==> src/rtl/mem_wb_stage.sv <==
// MEM/WB pipeline register with load extraction, register-file write port
// generation, misaligned-load detection and a retired-instruction counter.
module mem_wb_stage #(
    parameter bit COUNT_EN = 1'b1
) (
    input  logic        clk,
    input  logic        rst,
    input  logic        valid_i,
    input  logic        reg_write_i,
    input  logic [4:0]  rd_i,
    input  logic [1:0]  wb_sel_i,
    input  logic [2:0]  funct3_i,
    input  logic [31:0] alu_result_i,
    input  logic [31:0] pc_plus4_i,
    input  logic [31:0] load_data_i,
    input  logic        stall_i,
    input  logic        flush_i,
    output logic [4:0]  rd,
    output logic [31:0] rd_wr_data,
    output logic        rd_wr_en,
    output logic        load_misaligned,
    output logic [31:0] instret
);

    // Handshake: valid_i qualifies the MEM-stage entry; it is captured on every
    // rising edge with stall_i low. stall_i high freezes the WB entry (fresh
    // drops so side effects fire once per entry); flush_i kills the entry being
    // captured and wins over stall_i.
    localparam logic [1:0] WB_ALU  = 2'b00;
    localparam logic [1:0] WB_LOAD = 2'b01;
    localparam logic [1:0] WB_PC4  = 2'b10;

    logic        valid_q;
    logic        fresh_q;
    logic        reg_write_q;
    logic [4:0]  rd_q;
    logic [1:0]  wb_sel_q;
    logic [31:0] alu_result_q;
    logic [2:0]  funct3_q;
    logic [31:0] pc_plus4_q;
    logic [31:0] load_data_q;

    logic [1:0]  off;
    logic [7:0]  byte_sel;
    logic [15:0] half_sel;
    logic [31:0] load_val;
    logic        is_load;
    logic        misaligned;

    always_ff @(posedge clk or negedge rst) begin
        if (!rst) begin
            valid_q      <= 1'b0;
            fresh_q      <= 1'b0;
            reg_write_q  <= 1'b0;
            rd_q         <= 5'd0;
            wb_sel_q     <= WB_ALU;
            alu_result_q <= 32'h0;
        end else if (flush_i && stall_i) begin
            valid_q <= 1'b0;
            fresh_q <= 1'b0;
        end else if (!stall_i) begin
            valid_q      <= valid_i & ~flush_i;
            fresh_q      <= 1'b1;
            reg_write_q  <= reg_write_i;
            rd_q         <= rd_i;
            wb_sel_q     <= wb_sel_i;
            alu_result_q <= alu_result_i;
        end else begin
            fresh_q <= 1'b0;
        end
    end

    // Pure datapath fields: no reset needed, they are only observed behind valid.
    always_ff @(posedge clk) begin
        if (!stall_i) begin
            funct3_q    <= funct3_i;
            pc_plus4_q  <= pc_plus4_i;
            load_data_q <= load_data_i;
        end
    end

    always_comb begin
        off = alu_result_q[1:0];
        case (off)
            2'd0:    byte_sel = load_data_q[7:0];
            2'd1:    byte_sel = load_data_q[15:8];
            2'd2:    byte_sel = load_data_q[23:16];
            default: byte_sel = load_data_q[31:24];
        endcase
        half_sel = off[1] ? load_data_q[31:16] : load_data_q[15:0];

        case (funct3_q)
            3'b000:  load_val = {{24{byte_sel[7]}}, byte_sel};
            3'b001:  load_val = {{16{half_sel[15]}}, half_sel};
            3'b100:  load_val = {24'h0, byte_sel};
            3'b101:  load_val = {16'h0, half_sel};
            default: load_val = load_data_q;
        endcase

        is_load = (wb_sel_q == WB_LOAD);
        case (funct3_q)
            3'b000, 3'b100: misaligned = 1'b0;
            3'b001, 3'b101: misaligned = is_load & off[0];
            default:        misaligned = is_load & (off != 2'd0);
        endcase
    end

    always_comb begin
        rd = rd_q;
        case (wb_sel_q)
            WB_ALU:  rd_wr_data = alu_result_q;
            WB_LOAD: rd_wr_data = load_val;
            WB_PC4:  rd_wr_data = pc_plus4_q;
            default: rd_wr_data = 32'h0;
        endcase
        rd_wr_en        = valid_q & reg_write_q & (rd_q != 5'd0) & ~misaligned;
        load_misaligned = valid_q & fresh_q & misaligned;
    end

    generate
        if (COUNT_EN) begin : g_instret
            logic [31:0] instret_q;
            always_ff @(posedge clk or negedge rst) begin
                if (!rst) begin
                    instret_q <= 32'h0;
                end else if (valid_q && fresh_q) begin
                    instret_q <= instret_q + 32'd1;
                end
            end
            assign instret = instret_q;
        end else begin : g_no_instret
            assign instret = 32'h0;
        end
    endgenerate

endmodule

==> config.mk <==
export PLATFORM = ihp-sg13g2
export DESIGN_NAME = mem_wb_stage
export DESIGN_NICKNAME = d
export VERILOG_FILES = /design/src/rtl/mem_wb_stage.sv
export SDC_FILE = /design/constraint.sdc
export NUM_CORES = 1
export LEC_CHECK = 0
export ABC_AREA = 1
export BUFFER_PORTS_ARGS = -buffer_cell sg13g2_buf_2
export CAP_MARGIN = 25
export CORE_ASPECT_RATIO = 0.9
export CORE_MARGIN = 20
export CORE_UTILIZATION = 42
export DETAILED_ROUTE_END_ITERATION = 7
export GPL_ROUTABILITY_DRIVEN = 0
export PLACE_DENSITY = 0.66
export SYNTH_ARGS = -nofsm -noshare
export SYNTH_HDL_FRONTEND = slang
export SYNTH_SLANG_ARGS = --single-unit
==> constraint.sdc <==
create_clock -name clk -period 3.9 [get_ports clk]
set_clock_uncertainty 0.05 [all_clocks]
set_input_delay 1.17 -clock clk [delete_from_list [all_inputs] [get_ports clk]]
set_output_delay 1.17 -clock clk [all_outputs]
set_load 0.05 [all_outputs]
==> metrics.md, run 1 <==
| Metric | Value |
|---|---|
| Status | `finished with violations` |
| Failing checks | `max-fanout violations` |
| Clk root buf | `buf_8` |
| Count of cell types in the netlist | `24` |
| CP required | `2.68 ns` |
| Metal4 wire len | `567 µm` |
| Synth top area share | `0.5842` |
| Sequential power share | `0.487` |
| Largest area contributor in the netlist | `dfrbpq_1` |
| PortBufs | `182` |
| Clk pwr share | `0.397` |
| Die Area | `43200 µm²` |
| Final setup vio count | `0` |
| Worst setup SP type | `flop` |
| DR vias | `5299` |
| Inserted Clock Buffers | `49` |
| P&R area growth vs syn | `32.62%` |
| Vert. Die Dim | `199.2 µm` |
| P_int | `3.506 mW` |
| Wirelength per Cell | `30.28 µm` |
| GRT Overall Usage | `0.08702` |
| Maximum number of pins on one net before global-route repair | `17` |
| Worst hold path endpoint | `instret[30]$_DFFE_PN0P_` |
| Final wirelength | `27980 µm` |
| R2r startpoint | `instret[0]$_DFFE_PN0P_` |
| Worst Tran Pin Value | `0.3294 ns` |
| Worst-path clk slew | `0.03 ns` |
| Hold depth | `1` |
| Max_slew headroom | `0.8686` |
| Mux contribution to synthesized area | `0.1627` |
| Synth warnings | `1` |
| # IOs | `183` |
| Final Util | `0.5728` |
| Drt first pass iters | `4` |
| #FFs+latches synth | `141` |
| Initial Utilization | `0.4319` |
| Routed length on Metal2 | `14480 µm` |
| Post-route ant nets | `0` |
| Clock latency on the worst-skew pair | `0.37 ns` |
| R2R Path End | `instret[29]$_DFFE_PN0P_` |
| Placement Rows | `41` |
| Hold/Removal Path Class | `flop to flop` |
| Post-placement cell count | `862` |
| Top post-synthesis cells by count | `141 x dfrbpq_1, 106 x mux2_1, 57 x nand2_1` |
| Worst Setup Path Type | `flop to primary output` |
| Clock sinks | `141` |
| Switching Power | `912.2 µW` |
| DRC viols | `0` |
| Detail Route Metal3 WL | `12930 µm` |
| Peak supply drop | `3.908 mV` |
| Initial antenna violation count | `0` |
| Min cycle time layout | `3.191 ns` |
| Compound-cell area share of the yosys netlist | `0.08549` |
| XOR/XNOR share of the synthesized area | `0.02578` |
| Final nets | `1025` |
| Combinational share of power | `0.117` |
| Vias in the first global route | `5789` |
| Largest family of logic cells by synthesized area | `multiplexers` |
| CTS Buffer Depth | `3` |
| WP data arrival | `1.97 ns` |
| Max-cap violations | `0` |
| Vias per std cell | `5.735` |
| Cell area after synthesis | `11820 µm²` |
| Synthesized area per cell | `19.97 µm²` |
| CTS tree | `done` |
| Critical path peak fanout | `8` |
| GRT overflow | `0` |
| Setup bufs post-CTS | `0` |
| CP Cell Sequence | `nor2b_1 > nor2b_1 > nand2_1 > nand2_1 > buf_1 > buf_1 > o21ai_1 > nand2_1 > buf_2` |
| HP Start | `instret[30]$_DFFE_PN0P_` |
| CP most frequent cell | `nand2_1` |
| Diodes inserted | `0` |
| Setup repair after global routing missed its margin | `false` |
| Most numerous cell in the Yosys netlist | `dfrbpq_1` |
| Post-synthesis simple-gate area fraction | `0.1001` |
| H-tree depth | `5` |
| Post-cts hold buffer count | `0` |
| Sw Ratio | `0.2064` |
| CTS resizes | `0` |
| Predominant post-synthesis flop cell | `dfrbpq_1` |
| Sequential area share after synthesis | `0.5842` |
| Global-route wire length before repair | `42120 µm` |
| Cell Count, Final, Fillers Out | `924` |
| Final hold viol count | `0` |
| Worst setup EP type | `primary output` |
| Pwr Density | `281.8 nW/µm²` |
| Tapcell count | `0` |
| Ratio of cells with drive above 1 in the final layout | `0.2565` |
| Slowest stage delay, CP | `0.32 ns` |
| Post-Route Setup TNS | `0 ns` |
| Power Total | `4.419 mW` |
| Fin Hold WS | `0.2419 ns` |
| Fin crit share | `0.8182` |
| R2R setup slack | `1.66 ns` |
| Max Clock Freq | `313.4 MHz` |
| DRT iter0 DRCs | `197` |
| Max-fanout violation count | `1` |
| Fillers | `1422` |
| Pleak | `850.2 nW` |
| Syn Inst Count | `592` |
| Hpwl dp | `22500 µm` |
| Final slew viol count | `0` |
| R2R cell count | `11` |
| Core area | `27380 µm²` |
| CP max-delay cell | `nor2b_1` |
| Top cells by area, synth | `dfrbpq_1 58%, mux2_1 16%, a22oi_1 4.1%` |
| Die width | `216.9 µm` |
-- layout make-up --
type | instances | area, µm² | area share
clock buffer | 49 | 1504 | 0.09592
timing repair buffer | 234 | 2029 | 0.1294
tie | 67 | 486.3 | 0.03101
sequential | 141 | 6907 | 0.4405
multi-input combinational | 372 | 4424 | 0.2821
clock inverter | 13 | 70.76 | 0.004512
inverter | 48 | 261.3 | 0.01666
-- critical path, delay by kind of cell, from the launching register on --
family	cells	cell delay, ns
AO/OA/AOI/OAI	1	0.10
AND/OR/NAND/NOR	5	0.74
flip-flops	1	0.20
buffers and inverters	3	0.56
-- sequential cells by signal, indices dropped and copies added (netlist names) --
name          cells
valid_q           1
wb_sel_q          2
pc_plus4_q       32
alu_result_q     32
funct3_q          3
fresh_q           1
instret          32
load_data_q      32
rd                5
reg_write_q       1
-- metrics by stage --
stage	instance area (µm²)	setup slack, ns
2_1_floorplan	12300	1.215
3_3_place_gp	14110	1.225
3_5_place_dp	14110	1.128
4_1_cts	15680	0.7192
5_1_grt	15680	0.5480
6_report	15680	0.7090
-- cell families (layout without fill, tap and decap cells) --
group | Yosys count | in the layout
xor+xnor | 21 | 21
flops | 141 | 141
simple gates | 143 | 143
buf+inv | 78 | 344
mux | 106 | 106
other cells | 1 | 67
compound gates | 102 | 102
-- cell usage in the layout (no fill, tap or decap), types with 10 or more instances in the layout --
master	Yosys	layout
xnor2_1	11	11
nor2_1	31	31
xor2_1	10	10
inv_1	48	61
mux2_1	106	106
buf_1	29	52
nand2_1	57	57
buf_2	0	182
buf_16	0	16
tiehi	1	67
buf_8	0	33
o21ai_1	25	25
a22oi_1	45	45
dfrbpq_1	141	141
a21oi_1	31	31
nand2b_1	18	18
-- power groups by stage --
stage               Combinational (mW)  Clock, mW  Sequential [mW]
finish                           0.515       1.75             2.15
global route                     0.553       1.84             2.16
CTS                              0.516       1.77             2.15
detailed placement               0.512          0             2.17
global placement                 0.507          0             2.16
floorplan                        0.295          0             2.18
-- worst max path at each step --
stage                                      startpoint              to  slack, ns  depth (start not counted)
after detailed placement        funct3_q[0]$_DFFE_PN_  rd_wr_data[31]       1.13                          9
after floorplan           alu_result_q[1]$_DFFE_PN0P_  rd_wr_data[21]       1.21                          9
after CTS                       funct3_q[0]$_DFFE_PN_  rd_wr_data[31]       0.72                          9
final                           funct3_q[0]$_DFFE_PN_  rd_wr_data[31]       0.71                          9
after global routing            funct3_q[0]$_DFFE_PN_  rd_wr_data[17]       0.55                          9
after global placement          funct3_q[0]$_DFFE_PN_  rd_wr_data[31]       1.23                          9
-- per-layer routing --
layer	GRT usage	part of all wire
Metal2	0.2122	0.52
Metal4	0.0009373	0.020
Metal3	0.1431	0.46
Metal5	0	0.00021
Power figures use the tool's default switching activity.
==> run 2, diff against run 1 <==
ABC_AREA = 0   (was 1)
PLACE_DENSITY = 0.68   (was 0.66)
clock period = 2.6 ns   (was 3.9 ns; I/O delays follow)
==> run 2 against run 1 <==
- the flow still finishes with violations (max-fanout violations)
- largest power group unchanged
- sequential power grew 50%
- critical endpoint is now rd_wr_data[13]
- setup slack lost 0.62 ns
- routed wire length grew 0.19%
- critical path type unchanged
==> metrics.md, run 2 <==
| Metric | Value |
|---|---|
| Vias in the first global route | `5568 (was 5789)` |
| GRT Overall Usage | `0.08311 (was 0.08702)` |
| Final setup vio count | `0 (unchanged)` |
| Initial Utilization | `0.4284 (was 0.4319)` |
| P&R area growth vs syn | `31.53% (was 32.62%)` |
| Fin crit share | `0.9670` |
| Worst setup SP type | `flop (unchanged)` |
| Max_slew headroom | `0.8664 (was 0.8686)` |
| Worst-path clk slew | `0.02 ns (was 0.03 ns)` |
| Initial antenna violation count | `0 (unchanged)` |
| Synthesized area per cell | `21.84 µm² (was 19.97 µm²)` |
| Setup repair after global routing missed its margin | `true (was false)` |
| Most frequent cells in the layout | `184 x buf_2, 142 x mux2_1, 141 x dfrbpq_1, 67 x tiehi, 50 x buf_1 (was 182 x buf_2, 141 x dfrbpq_1, 106 x mux2_1, 67 x tiehi, 61 x inv_1)` |
| Final nets | `987 (was 1025)` |
| Drt first pass iters | `4 (unchanged)` |
| DRT iter0 DRCs | `222 (was 197)` |
| Post-route ant nets | `0 (unchanged)` |
| Worst Tran Pin Value | `0.3349 ns (was 0.3294 ns)` |
| Failing checks | `max-fanout violations (unchanged)` |
| Vias per std cell | `5.859 (was 5.735)` |
| Critical path peak fanout | `8 (unchanged)` |
| Maximum number of pins on one net before global-route repair | `17 (unchanged)` |
| Hpwl dp | `22510 µm (was 22500 µm)` |
| Combinational share of power | `0.126 (was 0.117)` |
| Most numerous cell in the Yosys netlist | `mux2_1 (was dfrbpq_1)` |
| P_int | `5.313 mW (was 3.506 mW)` |
| PortBufs | `182 (unchanged)` |
| Die width | `219.7 µm (was 216.9 µm)` |
| FF/Latch Area | `6907 µm² (unchanged)` |
| Count of cell types in the netlist | `29 (was 24)` |
| Wirelength per Cell | `31.64 µm (was 30.28 µm)` |
| WP data arrival | `1.68 ns (was 1.97 ns)` |
| Most common cell after layout, fill and taps aside | `buf_2 (unchanged)` |
| Switching Power | `1.385 mW (was 912.2 µW)` |
| Sw Ratio | `0.2067 (was 0.2064)` |
| GRT overflow | `0 (unchanged)` |
| Predominant post-synthesis flop cell | `dfrbpq_1 (unchanged)` |
| Final wirelength | `28030 µm (was 27980 µm)` |
| Sequential area share after synthesis | `0.5657 (was 0.5842)` |
| Top cells by area, synth | `dfrbpq_1 57%, mux2_1 21%, xnor2_1 3.0% (was dfrbpq_1 58%, mux2_1 16%, a22oi_1 4.1%)` |
| DRC viols | `0 (unchanged)` |
| Hold/Removal Path Class | `flop to flop (unchanged)` |
| Clk root buf | `buf_8 (unchanged)` |
| CP required | `1.77 ns (was 2.68 ns)` |
| Sequential power share | `0.482 (was 0.487)` |
| Peak supply drop | `4.032 mV (was 3.908 mV)` |
| Pwr Density | `417.1 nW/µm² (was 281.8 nW/µm²)` |
| CTS Buffer Depth | `3 (unchanged)` |
| DR vias | `5191 (was 5299)` |
| Diodes inserted | `0 (unchanged)` |
| Largest area contributor in the netlist | `dfrbpq_1 (unchanged)` |
| Cell area after synthesis | `12210 µm² (was 11820 µm²)` |
| Max-fanout violation count | `1 (unchanged)` |
| Dpl ws | `0.3705 ns (was 1.128 ns)` |
| Min cycle time layout | `2.514 ns` |
| Worst Slack Setup Final | `0.08578 ns (was 0.7090 ns)` |
| Worst setup EP type | `primary output (unchanged)` |
| Clock sinks | `141 (unchanged)` |
| Pleak | `902.2 nW (was 850.2 nW)` |
| Core area | `28500 µm² (was 27380 µm²)` |
| Vert. Die Dim | `201.8 µm (was 199.2 µm)` |
| Max-cap violations | `0 (unchanged)` |
| Cell Count, Final, Fillers Out | `886 (was 924)` |
| Die Area | `44330 µm² (was 43200 µm²)` |
| Top post-synthesis cells by count | `142 x mux2_1, 141 x dfrbpq_1, 37 x o21ai_1 (was 141 x dfrbpq_1, 106 x mux2_1, 57 x nand2_1)` |
| Syn Inst Count | `559 (was 592)` |
| Worst Setup Path Type | `flop to primary output (unchanged)` |
| Status | `finished with violations (unchanged)` |
| Tapcell count | `0 (unchanged)` |
| Final slew viol count | `0 (unchanged)` |
| Clock latency on the worst-skew pair | `0.37 ns (about the same)` |
| Fillers | `1492 (was 1422)` |
| Placement Rows | `42 (was 41)` |
| Inserted Clock Buffers | `49 (unchanged)` |
| Synth top area share | `0.5657 (was 0.5842)` |
| H-tree depth | `5 (unchanged)` |
| Synth warnings | `1 (unchanged)` |
| #FFs+latches synth | `141 (unchanged)` |
| Global-route wire length before repair | `41500 µm (was 42120 µm)` |
| Final hold viol count | `0 (unchanged)` |
| CTS tree | `done (unchanged)` |
| Area of the multi-input gates | `4984 µm² (was 4424 µm²)` |
| Clk pwr share | `0.392 (was 0.397)` |
| Power Total | `6.699 mW (was 4.419 mW)` |
| # IOs | `183 (unchanged)` |
| Max Clock Freq | `397.7 MHz` |
| Post-placement cell count | `824 (was 862)` |
| Ratio of cells with drive above 1 in the final layout | `0.2720 (was 0.2565)` |
## run 2: through the flow
stage            util  hold WS [ns]  TNS (ns)  cell area [µm²]
2_1_floorplan       -        0.2470         0            12690
3_3_place_gp   0.5078        0.2205         0            14470
3_5_place_dp   0.5078        0.2290         0            14470
4_1_cts        0.5633        0.2378         0            16050
5_1_grt        0.5635        0.2562  -0.02145            16060
6_report       0.5635        0.2336         0            16060
## run 2: cell families after synthesis
group           synth area share
buf+inv                  0.02660
simple gates             0.09019
compound gates           0.06790
flops                     0.5657
other cells            0.0005944
mux                       0.2110
xor+xnor                 0.03804
## run 2: routing by layer
metal,vias to the layer above,routed length [µm],GRT usage
Metal1,2687,-,-
Metal2,2396,14420,0.1950
Metal3,108,12960,0.1416
Metal4,0,655,0.001180
Metal5,-,0,0
## run 2: power groups by stage
stage          clock [mW]  combinational [mW]  sequential (mW)
2_1_floorplan           0               0.511             3.27
6_report             2.62               0.843             3.23
3_3_place_gp            0               0.825             3.25
5_1_grt              2.75               0.894             3.25
4_1_cts              2.65               0.842             3.23
3_5_place_dp            0               0.837             3.25
## run 2: cell type report
class                   instances  share of cell area
clock buffers                  49             0.09365
repair buffers                236              0.1289
flip-flops and latches        141              0.4301
clock inverters                13            0.004406
inverters                       7            0.002372
tie cells                      67             0.03028
multi-input cells             373              0.3103
## run 2: worst max-delay path, cell delays in order (launching register included)
cell	delay, ns
dfrbpq_1	0.26
buf_1	0.18
buf_1	0.19
nor2b_1	0.14
a221oi_1	0.26
o21ai_1	0.12
buf_2	0.16
## run 2: repair_timing
action / 4_1_cts / 5_1_grt
gates resized for setup: 1 / 2
cloned: 0 / 0
pin swaps: 0 / 0
setup buffers: 0 / 0
hold endpoints to repair: 0 / 0
setup endpoints to repair: 5 / 11
hold buffers: 0 / 0
## run 2: worst paths after layout
check	cells after the start	end	slack [ns]	startpoint
min in group asynchronous	1	alu_result_q[21]$_DFFE_PN0P_	0.59	rst
max in group asynchronous	3	alu_result_q[4]$_DFFE_PN0P_	1.28	rst
hold reg to reg	1	instret[31]$_DFFE_PN0P_	0.23	instret[31]$_DFFE_PN0P_
setup / recovery	6	rd_wr_data[13]	0.09	funct3_q[1]$_DFFE_PN_
hold / removal	1	instret[31]$_DFFE_PN0P_	0.23	instret[31]$_DFFE_PN0P_
setup reg to reg	5	instret[25]$_DFFE_PN0P_	1.09	instret[4]$_DFFE_PN0P_
==> run 3, diff against run 2 <==
BUFFER_PORTS_ARGS = -buffer_cell sg13g2_buf_4   (was -buffer_cell sg13g2_buf_2)
==> run 3 against run 2 <==
- the run still ends with max-fanout violations unresolved
- sequential power barely moved
- power is 1.5% higher
- global-route usage increased by 0.28 points
- routed wire length increased by 2.2%
- hold slack better by 0.011 ns
- flip-flop and latch count did not move
- count of clock-buffer cells in the layout unchanged
- die area did not move
- core utilization is 3.6 points higher
- via count shrank 1.1%
- combinational power grew 10%
- sequential share of layout area is 2.6 points lower
==> metrics.md, run 3 (same netlist as run 2, synthesis figures left out) <==
| Metric | Value |
|---|---|
| Max Clock Freq | `403.2 MHz (was 397.7 MHz)` |
| P_int | `5.401 mW (was 5.313 mW)` |
| CP most frequent cell | `o21ai_1 (was buf_1)` |
| WP data arrival | `1.65 ns (was 1.68 ns)` |
| Max_slew headroom | `0.8555 (was 0.8664)` |
| CTS tree | `done (unchanged)` |
| Most common cell after layout, fill and taps aside | `buf_4 (was buf_2)` |
| Peak supply drop | `6.657 mV (was 4.032 mV)` |
| GRT overflow | `0 (unchanged)` |
| Pleak | `871.9 nW (was 902.2 nW)` |
| Diodes inserted | `0 (unchanged)` |
| Hold depth | `1 (unchanged)` |
| Final Util | `0.5996 (was 0.5635)` |
| H-tree depth | `5 (unchanged)` |
| Hpwl dp | `23350 µm (was 22510 µm)` |
| Clock latency on the worst-skew pair | `0.37 ns (about the same)` |
| Post-route ant nets | `0 (unchanged)` |
| Worst-path clk slew | `0.02 ns (about the same)` |
| Initial Utilization | `0.4284 (unchanged)` |
| Switching Power | `1.395 mW (was 1.385 mW)` |
| Drt first pass iters | `4 (unchanged)` |
| Final slew viol count | `0 (unchanged)` |
| Clk root buf | `buf_8 (unchanged)` |
| CTS Buffer Depth | `3 (unchanged)` |
| Min cycle time layout | `2.480 ns (was 2.514 ns)` |
| Final setup vio count | `0 (unchanged)` |
| Fin crit share | `0.9540 (was 0.9670)` |
| Die width | `219.7 µm (unchanged)` |
| Slowest stage delay, CP | `0.31 ns (was 0.26 ns)` |
| Final wirelength | `28650 µm (was 28030 µm)` |
| Worst setup EP type | `primary output (unchanged)` |
| Max-cap violations | `0 (unchanged)` |
| DRC viols | `0 (unchanged)` |
| CP max-delay cell | `o21ai_1 (was dfrbpq_1)` |
| Worst Setup Path Type | `flop to primary output (unchanged)` |
| # IOs | `183 (unchanged)` |
| R2R cell count | `6 (was 5)` |
| Core area | `28500 µm² (unchanged)` |
| Hold/Removal Path Class | `flop to flop (unchanged)` |
| Tapcell count | `0 (unchanged)` |
| Clock sinks | `141 (unchanged)` |
| Sequential power share | `0.477 (was 0.482)` |
| DRT iter0 DRCs | `313 (was 222)` |
| CP required | `1.77 ns (about the same)` |
| Post-placement cell count | `826 (was 824)` |
| Cell Count, Final, Fillers Out | `893 (was 886)` |
| Max-fanout violation count | `1 (unchanged)` |
| Failing checks | `max-fanout violations (unchanged)` |
| Post-Route Setup TNS | `0 ns (unchanged)` |
| Worst Tran Pin Value | `0.3623 ns (was 0.3349 ns)` |
| Maximum number of pins on one net before global-route repair | `17 (unchanged)` |
| Final nets | `994 (was 987)` |
| Inserted Clock Buffers | `49 (unchanged)` |
| Critical path peak fanout | `7 (was 8)` |
| Status | `finished with violations (unchanged)` |
| PortBufs | `182 (unchanged)` |
| DR vias | `5134 (was 5191)` |
| Vias per std cell | `5.749 (was 5.859)` |
| Global-route wire length before repair | `42830 µm (was 41500 µm)` |
| Die Area | `44330 µm² (unchanged)` |
| Clk pwr share | `0.387 (was 0.392)` |
| Pwr Density | `397.7 nW/µm² (was 417.1 nW/µm²)` |
| Initial antenna violation count | `0 (unchanged)` |
| Combinational share of power | `0.137 (was 0.126)` |
| Final hold viol count | `0 (unchanged)` |
| Placement Rows | `42 (unchanged)` |
| Wirelength per Cell | `32.08 µm (was 31.64 µm)` |
| P&R area growth vs syn | `39.96% (was 31.53%)` |
| Most frequent cells in the layout | `183 x buf_4, 142 x mux2_1, 141 x dfrbpq_1, 67 x tiehi, 56 x buf_1 (was 184 x buf_2, 142 x mux2_1, 141 x dfrbpq_1, 67 x tiehi, 50 x buf_1)` |
| Sw Ratio | `0.2053 (was 0.2067)` |
| GRT Overall Usage | `0.08590 (was 0.08311)` |
| Ratio of cells with drive above 1 in the final layout | `0.2710 (was 0.2720)` |
| CP Cell Sequence | `buf_2 > nor2b_1 > o21ai_1 > a221oi_1 > o21ai_1 > buf_4 (was buf_1 > buf_1 > nor2b_1 > a221oi_1 > o21ai_1 > buf_2)` |
| Vias in the first global route | `5661 (was 5568)` |
| Fillers | `1392 (was 1492)` |
| Vert. Die Dim | `201.8 µm (unchanged)` |
| Worst setup SP type | `flop (unchanged)` |
==> run 3: per-stage QoR <==
step / instance area (µm²) / hold WS [ns] / setup slack (ns) / power, mW
2_1_floorplan: 12690 / 0.2470 / 0.4813 / 3.779
3_3_place_gp: 15460 / 0.2258 / 0.4062 / 4.166
3_5_place_dp: 15460 / 0.2361 / 0.3122 / 4.185
4_1_cts: 17040 / 0.2475 / 0.006553 / 6.824
5_1_grt: 17090 / 0.2620 / -0.002690 / 7.007
6_report: 17090 / 0.2446 / 0.1196 / 6.797
==> run 3: layer usage <==
| layer | wire length (µm) | track usage | up-vias | share of wire |
|---|---|---|---|---|
| Metal1 | - | - | 2698 | - |
| Metal2 | 14730 | 0.2062 | 2344 | 0.51 |
| Metal3 | 13230 | 0.1428 | 92 | 0.46 |
| Metal4 | 687 | 0.0009837 | 0 | 0.024 |
| Metal5 | 0 | 0 | - | 0 |
==> run 3: layout make-up <==
cell class                 count  area [µm²]  share of cell area
sequential                   141        6907              0.4042
timing repair buffer         243        3099              0.1813
clock buffer                  49        1504             0.08801
clock inverter                13       70.76            0.004141
multi-input combinational    373        4984              0.2916
inverter                       7       38.10            0.002230
tie                           67       486.3             0.02845
==> run 3: power by group through the flow <==
stage	clock (mW)	combinational, mW	sequential, mW
2_1_floorplan	0	0.511	3.27
3_3_place_gp	0	0.911	3.26
3_5_place_dp	0	0.922	3.26
4_1_cts	2.65	0.928	3.24
5_1_grt	2.76	0.988	3.26
6_report	2.63	0.928	3.24
==> run 3: path summary, 6_finish.rpt <==
check                                   startpoint                            to  slack (ns)
max                          funct3_q[0]$_DFFE_PN_                 rd_wr_data[3]        0.12
min in group asynchronous                      rst  alu_result_q[22]$_DFFE_PN0P_        0.57
max reg2reg                instret[11]$_DFFE_PN0P_       instret[20]$_DFFE_PN0P_        1.08
min                         instret[7]$_DFFE_PN0P_        instret[7]$_DFFE_PN0P_        0.24
max in group asynchronous                      rst             rd[3]$_DFFE_PN0P_        1.32
min reg2reg                 instret[7]$_DFFE_PN0P_        instret[7]$_DFFE_PN0P_        0.24
==> run 3: timing repair <==
action | 4_1_cts | 5_1_grt
resized for setup | 1 | 6
hold buffers | 0 | 0
endpoints found under the setup margin | 8 | 21
setup buffers | 0 | 5
==> run 3: worst max-delay path: cells and delay by family (launching register included) <==
kind	cells	cell delay, ns
AOI/OAI and AO/OA	3	0.64
buffers and inverters	2	0.31
DFF	1	0.23
and+or+nand+nor	1	0.10
